===== src/rtl/tangent_if.sv =====
`ifndef INPUTOUTBIT
`define INPUTOUTBIT 16
`endif

// Start/done/error handshake between the ALU op sequencer and the tangent unit.
interface tangent_if;
  logic                    start;
  logic [`INPUTOUTBIT-1:0] a;
  logic [`INPUTOUTBIT-1:0] result;
  logic                    error;
  logic                    done;
  logic                    busy;

  modport master (output start, output a, input result, input error, input done, input busy);
  modport slave  (input start, input a, output result, output error, output done, output busy);
endinterface


===== src/rtl/tangent.sv =====
`ifndef INPUTOUTBIT
`define INPUTOUTBIT 16
`endif

// tan(a) for an integer angle in degrees, returned as BF16: range reduction,
// rotation-mode CORDIC for sin/cos, restoring divide, then BF16 packing.
module tangent #(
  parameter int unsigned CORDIC_ITER = 14,
  parameter int unsigned QUOT_BITS   = 24
) (
  input logic      clk,
  input logic      rst,
  tangent_if.slave bus
);

  localparam int unsigned W      = `INPUTOUTBIT;
  localparam int unsigned CntMax = (CORDIC_ITER > QUOT_BITS) ? CORDIC_ITER : QUOT_BITS;
  localparam int unsigned CntW   = $clog2(CntMax) + 1;
  localparam int unsigned PosW   = $clog2(QUOT_BITS);
  localparam int unsigned DivW   = 18 + QUOT_BITS;

  localparam logic [15:0]        BfNan    = 16'h7FC0;
  localparam logic [15:0]        BfOne    = 16'h3F80;
  localparam logic signed [17:0] KGain    = 18'sd9949;
  localparam logic [17:0]        DegToRad = 18'd286;

  typedef enum logic [3:0] {
    StIdle,
    StReduce,
    StCheck,
    StScale,
    StCordic,
    StDivide,
    StNorm1,
    StNorm2,
    StOutput
  } state_e;

  // atan(2^-i) in Q2.14
  function automatic logic signed [17:0] atan_lut(input logic [CntW-1:0] i);
    logic signed [17:0] v;
    case (int'(i))
      0:       v = 18'sd12868;
      1:       v = 18'sd7596;
      2:       v = 18'sd4014;
      3:       v = 18'sd2037;
      4:       v = 18'sd1023;
      5:       v = 18'sd512;
      6:       v = 18'sd256;
      7:       v = 18'sd128;
      8:       v = 18'sd64;
      9:       v = 18'sd32;
      10:      v = 18'sd16;
      11:      v = 18'sd8;
      12:      v = 18'sd4;
      13:      v = 18'sd2;
      14:      v = 18'sd1;
      default: v = 18'sd0;
    endcase
    return v;
  endfunction

  state_e                state_q, state_d;
  logic signed [10:0]    theta_q, theta_d;
  logic                  illegal_q, illegal_d;
  logic                  sign_q, sign_d;
  logic [6:0]            phi_q, phi_d;
  logic signed [17:0]    x_q, x_d;
  logic signed [17:0]    y_q, y_d;
  logic signed [17:0]    z_q, z_d;
  logic [CntW-1:0]       cnt_q, cnt_d;
  logic [17:0]           rem_q, rem_d;
  logic [QUOT_BITS-1:0]  dlo_q, dlo_d;
  logic [PosW-1:0]       lead_q, lead_d;
  logic [15:0]           bf_q, bf_d;
  logic [W-1:0]          result_q, result_d;
  logic                  error_q, error_d;
  logic                  done_q, done_d;

  logic signed [W-1:0]   a_s;
  logic                  sgn;
  logic [6:0]            phi;
  logic signed [17:0]    x_sh, y_sh, at;
  logic [17:0]           divisor;
  logic [18:0]           trial;
  logic [16:0]           y_pos;
  logic [DivW-1:0]       dividend;
  logic [PosW-1:0]       lead_enc;
  logic [PosW-1:0]       shamt;
  logic [7:0]            bexp;
  logic [6:0]            mant;

  always_ff @(posedge clk) begin
    if (rst) begin
      state_q   <= StIdle;
      theta_q   <= '0;
      illegal_q <= 1'b0;
      sign_q    <= 1'b0;
      phi_q     <= '0;
      x_q       <= '0;
      y_q       <= '0;
      z_q       <= '0;
      cnt_q     <= '0;
      rem_q     <= '0;
      dlo_q     <= '0;
      lead_q    <= '0;
      bf_q      <= '0;
      result_q  <= '0;
      error_q   <= 1'b0;
      done_q    <= 1'b0;
    end else begin
      state_q   <= state_d;
      theta_q   <= theta_d;
      illegal_q <= illegal_d;
      sign_q    <= sign_d;
      phi_q     <= phi_d;
      x_q       <= x_d;
      y_q       <= y_d;
      z_q       <= z_d;
      cnt_q     <= cnt_d;
      rem_q     <= rem_d;
      dlo_q     <= dlo_d;
      lead_q    <= lead_d;
      bf_q      <= bf_d;
      result_q  <= result_d;
      error_q   <= error_d;
      done_q    <= done_d;
    end
  end

  always_comb begin
    state_d   = state_q;
    theta_d   = theta_q;
    illegal_d = illegal_q;
    sign_d    = sign_q;
    phi_d     = phi_q;
    x_d       = x_q;
    y_d       = y_q;
    z_d       = z_q;
    cnt_d     = cnt_q;
    rem_d     = rem_q;
    dlo_d     = dlo_q;
    lead_d    = lead_q;
    bf_d      = bf_q;
    result_d  = result_q;
    error_d   = error_q;
    done_d    = 1'b0;

    a_s      = $signed(bus.a);
    sgn      = theta_q[10];
    phi      = 7'(sgn ? -theta_q : theta_q);
    x_sh     = x_q >>> cnt_q;
    y_sh     = y_q >>> cnt_q;
    at       = atan_lut(cnt_q);
    divisor  = (x_q > 18'sd0) ? $unsigned(x_q) : 18'd1;
    trial    = {rem_q, dlo_q[QUOT_BITS-1]};
    y_pos    = '0;
    dividend = '0;
    lead_enc = '0;
    for (int i = 0; i < QUOT_BITS; i++) begin
      if (dlo_q[i]) lead_enc = PosW'(i);
    end
    shamt = PosW'(QUOT_BITS - 1) - lead_q;
    bexp  = 8'(int'(lead_q) + 127 - 14);
    // Left-justify the quotient so the leading one sits at the MSB; keep the 7 bits below it.
    mant  = 7'((dlo_q << shamt) >> (QUOT_BITS - 8));

    unique case (state_q)
      StIdle: begin
        if (bus.start) begin
          theta_d   = a_s[10:0];
          illegal_d = (int'(a_s) > 999) || (int'(a_s) < -999);
          error_d   = 1'b0;
          state_d   = StReduce;
        end
      end
      StReduce: begin
        if (illegal_q) begin
          state_d = StCheck;
        end else if (theta_q > 11'sd90) begin
          theta_d = theta_q - 11'sd180;
        end else if (theta_q <= -11'sd90) begin
          theta_d = theta_q + 11'sd180;
        end else begin
          state_d = StCheck;
        end
      end
      StCheck: begin
        if (illegal_q || phi == 7'd90) begin
          result_d = W'(BfNan);
          error_d  = 1'b1;
          done_d   = 1'b1;
          state_d  = StIdle;
        end else if (phi == 7'd0) begin
          result_d = '0;
          done_d   = 1'b1;
          state_d  = StIdle;
        end else if (phi == 7'd45) begin
          result_d = W'({sgn, BfOne[14:0]});
          done_d   = 1'b1;
          state_d  = StIdle;
        end else begin
          sign_d  = sgn;
          phi_d   = phi;
          state_d = StScale;
        end
      end
      StScale: begin
        z_d     = $signed(18'(phi_q) * DegToRad);
        x_d     = KGain;
        y_d     = '0;
        cnt_d   = '0;
        state_d = StCordic;
      end
      StCordic: begin
        if (!z_q[17]) begin
          x_d = x_q - y_sh;
          y_d = y_q + x_sh;
          z_d = z_q - at;
        end else begin
          x_d = x_q + y_sh;
          y_d = y_q - x_sh;
          z_d = z_q + at;
        end
        cnt_d = cnt_q + 1'b1;
        if (cnt_q == CntW'(CORDIC_ITER - 1)) begin
          // Preload the divider from the final sin so DIVIDE starts on the next edge.
          y_pos    = y_d[17] ? 17'd0 : y_d[16:0];
          dividend = DivW'(y_pos) << 14;
          rem_d    = dividend[DivW-1:QUOT_BITS];
          dlo_d    = dividend[QUOT_BITS-1:0];
          cnt_d    = '0;
          state_d  = StDivide;
        end
      end
      StDivide: begin
        if (trial >= {1'b0, divisor}) begin
          rem_d = 18'(trial - {1'b0, divisor});
          dlo_d = {dlo_q[QUOT_BITS-2:0], 1'b1};
        end else begin
          rem_d = trial[17:0];
          dlo_d = {dlo_q[QUOT_BITS-2:0], 1'b0};
        end
        cnt_d = cnt_q + 1'b1;
        if (cnt_q == CntW'(QUOT_BITS - 1)) begin
          cnt_d   = '0;
          state_d = StNorm1;
        end
      end
      StNorm1: begin
        lead_d  = lead_enc;
        state_d = StNorm2;
      end
      StNorm2: begin
        bf_d    = (dlo_q == '0) ? 16'h0000 : {sign_q, bexp, mant};
        state_d = StOutput;
      end
      StOutput: begin
        result_d = W'(bf_q);
        error_d  = 1'b0;
        done_d   = 1'b1;
        state_d  = StIdle;
      end
      default: state_d = StIdle;
    endcase
  end

  assign bus.result = result_q;
  assign bus.error  = error_q;
  assign bus.done   = done_q;
  assign bus.busy   = (state_q != StIdle);

endmodule


===== src/flat_wrapper.sv =====
// flat-port wrapper written by rule: the top's interface ports become plain ports
module tangent_flat 
#(
  parameter int unsigned CORDIC_ITER = 14,
  parameter int unsigned QUOT_BITS   = 24
)
  (clk, rst, bus_start, bus_a, bus_result, bus_error, bus_done, bus_busy);
  tangent_if bus_i ();
  input logic clk;
  input logic rst;
  input wire logic [$bits(bus_i.start)-1:0] bus_start;
  input wire logic [$bits(bus_i.a)-1:0] bus_a;
  output wire logic [$bits(bus_i.result)-1:0] bus_result;
  output wire logic [$bits(bus_i.error)-1:0] bus_error;
  output wire logic [$bits(bus_i.done)-1:0] bus_done;
  output wire logic [$bits(bus_i.busy)-1:0] bus_busy;
  assign bus_i.start = bus_start;
  assign bus_i.a = bus_a;
  assign bus_result = bus_i.result;
  assign bus_error = bus_i.error;
  assign bus_done = bus_i.done;
  assign bus_busy = bus_i.busy;
  tangent #(.CORDIC_ITER(CORDIC_ITER), .QUOT_BITS(QUOT_BITS)) u_core (.clk(clk), .rst(rst), .bus(bus_i));
endmodule

===== config.mk =====
export PLATFORM = asap7
export DESIGN_NAME = tangent_flat
export DESIGN_NICKNAME = d
export VERILOG_FILES = /design/src/rtl/tangent_if.sv /design/src/rtl/tangent.sv /design/src/flat_wrapper.sv
export SDC_FILE = /design/constraint.sdc
export NUM_CORES = 1
export LEC_CHECK = 0
export ABC_AREA = 1
export BUFFER_PORTS_ARGS = -buffer_cell BUFx2_ASAP7_75t_R
export CAP_MARGIN = 20
export CORE_MARGIN = 1
export CORE_UTILIZATION = 25
export CORNER = WC
export CTS_CLUSTER_SIZE = 8
export DETAILED_ROUTE_END_ITERATION = 16
export GPL_TIMING_DRIVEN = 0
export PLACE_DENSITY = 0.42
export SLEW_MARGIN = 20
export SYNTH_ARGS = -nofsm -noshare
export SYNTH_HDL_FRONTEND = slang
export SYNTH_SLANG_ARGS = --single-unit

===== constraint.sdc =====
# times in ps, capacitances in fF
create_clock -name clk -period 880 [get_ports clk]
set_input_delay 132 -clock clk [delete_from_list [all_inputs] [get_ports clk]]
set_output_delay 132 -clock clk [all_outputs]
set_load 1 [all_outputs]

==> impl_metrics.tcl <==
set metrics [dict create \
    outcome "finished, violations left" \
    place_inst 3096 \
    grt_pass1_wl_microns 13040 \
    vdd.ir_drop.worst_mv 3.363 \
    synth_top_area_share_pct 17.42 \
    io-pin-count 38 \
    antenna_diode_count 0 \
    clk_root_buffer_cell "BUFx8" \
    power_per_cell_area_nw_per_um2 6572 \
    syn_area_sq_um 298.0 \
    start_util_pct 25.22 \
    ctsLongestPathBuffers 2 \
    detailedPlacementHpwl_microns 7164 \
    synth.top_cells.by_count "INVx1, NAND2x1, AOI21x1" \
    timing.setup.critical_path_class "reg2reg" \
    final_nets 2968 \
    r2r-end "u_core.y_q[17]" \
    drt-pass1-iter-count 6 \
    hold_path_depth 2 \
    critical-path-max-stage-delay_ps 78 \
    yosys.cell_types.count 50 \
    count_of_mapped_cells_out_of_synthesis 2742 \
    cp-start-kind "flip-flop" \
    yosys.cell_count.top_type "INVx1" \
    synthArstFlopShare_pct 0 \
    vias_in_the_first_global_route 21470 \
    critical_path.max_fanout 10 \
    max-cap-violations 0 \
    finalNonFillerCells 3266 \
    violations "setup timing" \
    synth.yosys.warnings 1 \
    setup_tns_ps -2171 \
    grt_max_degree 19 \
    die_footprint_sq_um 1334 \
    drt-m2-wl_microns 3982 \
    core_region_area_sq_um 1181 \
    detail_route.wl_per_cell_microns 2.739 \
    max_clock_freq_mhz 1039 \
    final_antenna_net_count 0 \
    die_span_in_y_microns 36.52 \
    setup.worst_path.end_class "flip-flop" \
    ys_seq_elements 178 \
    postSynth.topFlopCell "DFFHQNx1" \
    drc 0 \
    ctsHtreeMaxLevel 4 \
    timing_worst_slew_pin_value_ps 169.2 \
    setup_slack_reg_to_reg_ps -82 \
    timing.clock.skew_ps 13.31 \
    final_min_period_over_clock_period_pct 109.3 \
    final_total_pwr_mw 2.211 \
    core.rowCount 127 \
    globalRouteTotalUtil_pct 7.981 \
    clkSinkCount 178 \
    worst_path_max_delay_cell "DFFHQNx1" \
    required_time_at_the_endpoint_of_the_critical_path_ps 972 \
    hold_class "in2reg" \
    drive_gt1_share_pct 32.56 \
    grt_setup_unrepaired "yes" \
    static_leakage_nw 5093 \
    drt_wl_total_microns 8946 \
    clk_latency_ps 126 \
    layout_setup_ws_ps -82.03 \
    synth_sequential_area_ratio_pct 17.42 \
    fin_hold_ws_ps 44.02 \
    cts_hold_buf 0 \
    finish.utilization_pct 28.48 \
    syn_area_per_cell_sq_um 0.1087 \
    stdcell_area_sq_um 336.5 \
    area_after_detailed_placement_sq_um 309.9 \
    tritoncts.num_buffers 17 \
    hold_violations 0 \
    wl_m4_microns 471 \
    clock_slew_at_the_register_clock_pins_of_the_worst_setup_and_hold_paths_ps 24 \
    mappedNetlistNets 2775 \
    timing.final.crit_period_ps 962.0 \
    setup_viol 37 \
    min_to "u_core.theta_q[0]" \
    preCtsSetupSlack_ps -268.1 \
    place.port_buffers 36 \
    max_slew_margin_pct 47.13 \
    globalplace.congestion 0.5814 \
    cp_data_arrival_time_ps 1054 \
    num_vias 23730 \
    yosys.area.top_type "DFFHQNx1" \
    synthToLayoutAreaGrowth_pct 12.92 \
    crit-reg2reg-launch "u_core.cnt_q[5]" \
    globalRouteOverflowTotal 0 \
    drt_iter0_drcs 313 \
    clock_tree_from_tritoncts "built" \
    hold_start "bus_a[0]" \
    maxSlewViolCount 0 \
    avgViaCountPerCell 7.265 \
    m3RoutedLength_microns 4429 \
    synth_top_cells_by_area "DFFHQNx1, AOI21x1, NAND2x1, NOR2x1, AO21x1" \
    r2r_cells 26 \
    floorplan.die.width_microns 36.52 \
]
state kept, by name (all words and copies together) (netlist names), named ones only:
name	cells
u_core.z_q	18
u_core.rem_q	18
u_core.sign_q	1
u_core.theta_q	11
u_core.y_q	18
u_core.illegal_q	1
u_core.bus.error	1
u_core.phi_q	7
u_core.lead_q	5
u_core.state_q	4
u_core.cnt_q	6
u_core.bus.result	16
u_core.bus.done	1
u_core.x_q	18
u_core.bf_q	15
u_core.dlo_q	24
worst max-delay path, delay by kind of cell (launching register included):
family / cells / cell delay (ps)
buffers and inverters: 7 / 245
DFF: 1 / 78
and+or+nand+nor: 13 / 429
AOI/OAI and AO/OA: 6 / 165
worst max path at each step:
stage	startpoint	to	slack [ps]	depth (start not counted)
detailed placement	u_core.z_q[17]	u_core.dlo_q[23]	-268	21
global placement	u_core.z_q[17]	u_core.dlo_q[23]	-272	21
finish	u_core.cnt_q[5]	u_core.y_q[17]	-82	26
floorplan	u_core.cnt_q[0]	u_core.dlo_q[16]	-59	25
CTS	u_core.cnt_q[0]	u_core.dlo_q[16]	-100	25
global route	u_core.cnt_q[0]	u_core.dlo_q[16]	-120	28
report_power, final:
| group | internal, mW | total, mW | switching (mW) |
|---|---|---|---|
| combinational | 0.741 | 1.73 | 0.979 |
| sequential | 0.236 | 0.261 | 0.0247 |
| clock | 0.125 | 0.225 | 0.0998 |
cells by family after synthesis:
logic type	share of synthesized area [%]
AOI/OAI and AO/OA	32.53
xor gates and xnor gates	6.307
adders and majority gates	1.267
buffers and inverters	10.16
DFF	17.42
and+or+nand+nor	32.31
timing repair:
action / 4_1_cts / 5_1_grt
pin swaps: 127 / 103
setup buffers: 109 / 30
gates cloned: 2 / 0
setup endpoints to repair: 62 / 49
gates resized for setup: 131 / 30
cell type report:
type	count	area, sq um
tap	318	9.273
fill	5778	844.9
clock inverter	11	3.149
multi-input combinational	2040	219.9
timing repair buffer	174	14.64
buffer	139	13.78
clock buffer	21	6.094
inverter	385	17.67
sequential	178	51.95
metal layers:
metal | GRT usage [%] | share of wire, % | vias to the layer above
M7 | 0 | 0 | -
M6 | 0 | 0 | 0
M5 | 0.8056 | 0.70 | 2
M4 | 1.641 | 5.3 | 69
M3 | 16.53 | 50 | 806
M2 | 19.48 | 45 | 13540
M1 | - | - | 9313
layout by cell type, fill, tap and decap left out, types with 12 or more instances in the layout:
| master | Yosys | layout |
|---|---|---|
| BUFx16f | 0 | 16 |
| OR2x2 | 16 | 16 |
| INVx2 | 13 | 31 |
| NOR2x1 | 259 | 241 |
| AND3x1 | 66 | 64 |
| BUFx3 | 15 | 60 |
| NAND2x1 | 335 | 291 |
| OA21x2 | 113 | 113 |
| BUFx2 | 96 | 202 |
| XOR2x2 | 89 | 89 |
| NAND2x2 | 20 | 64 |
| AOI221x1 | 12 | 12 |
| NOR3x1 | 16 | 15 |
| AO32x1 | 30 | 30 |
| BUFx6f | 10 | 26 |
| AO21x1 | 235 | 232 |
| DFFHQNx1 | 178 | 175 |
| XNOR2x2 | 26 | 26 |
| NOR2x2 | 8 | 26 |
| OAI21x1 | 172 | 172 |
| OA211x2 | 21 | 21 |
| NAND3x1 | 42 | 40 |
| AOI21x1 | 264 | 264 |
| AND2x2 | 193 | 192 |
| OR3x1 | 37 | 37 |
| FAx1 | 14 | 14 |
| INVx1 | 367 | 347 |
(Power assumes the default switching activity.)
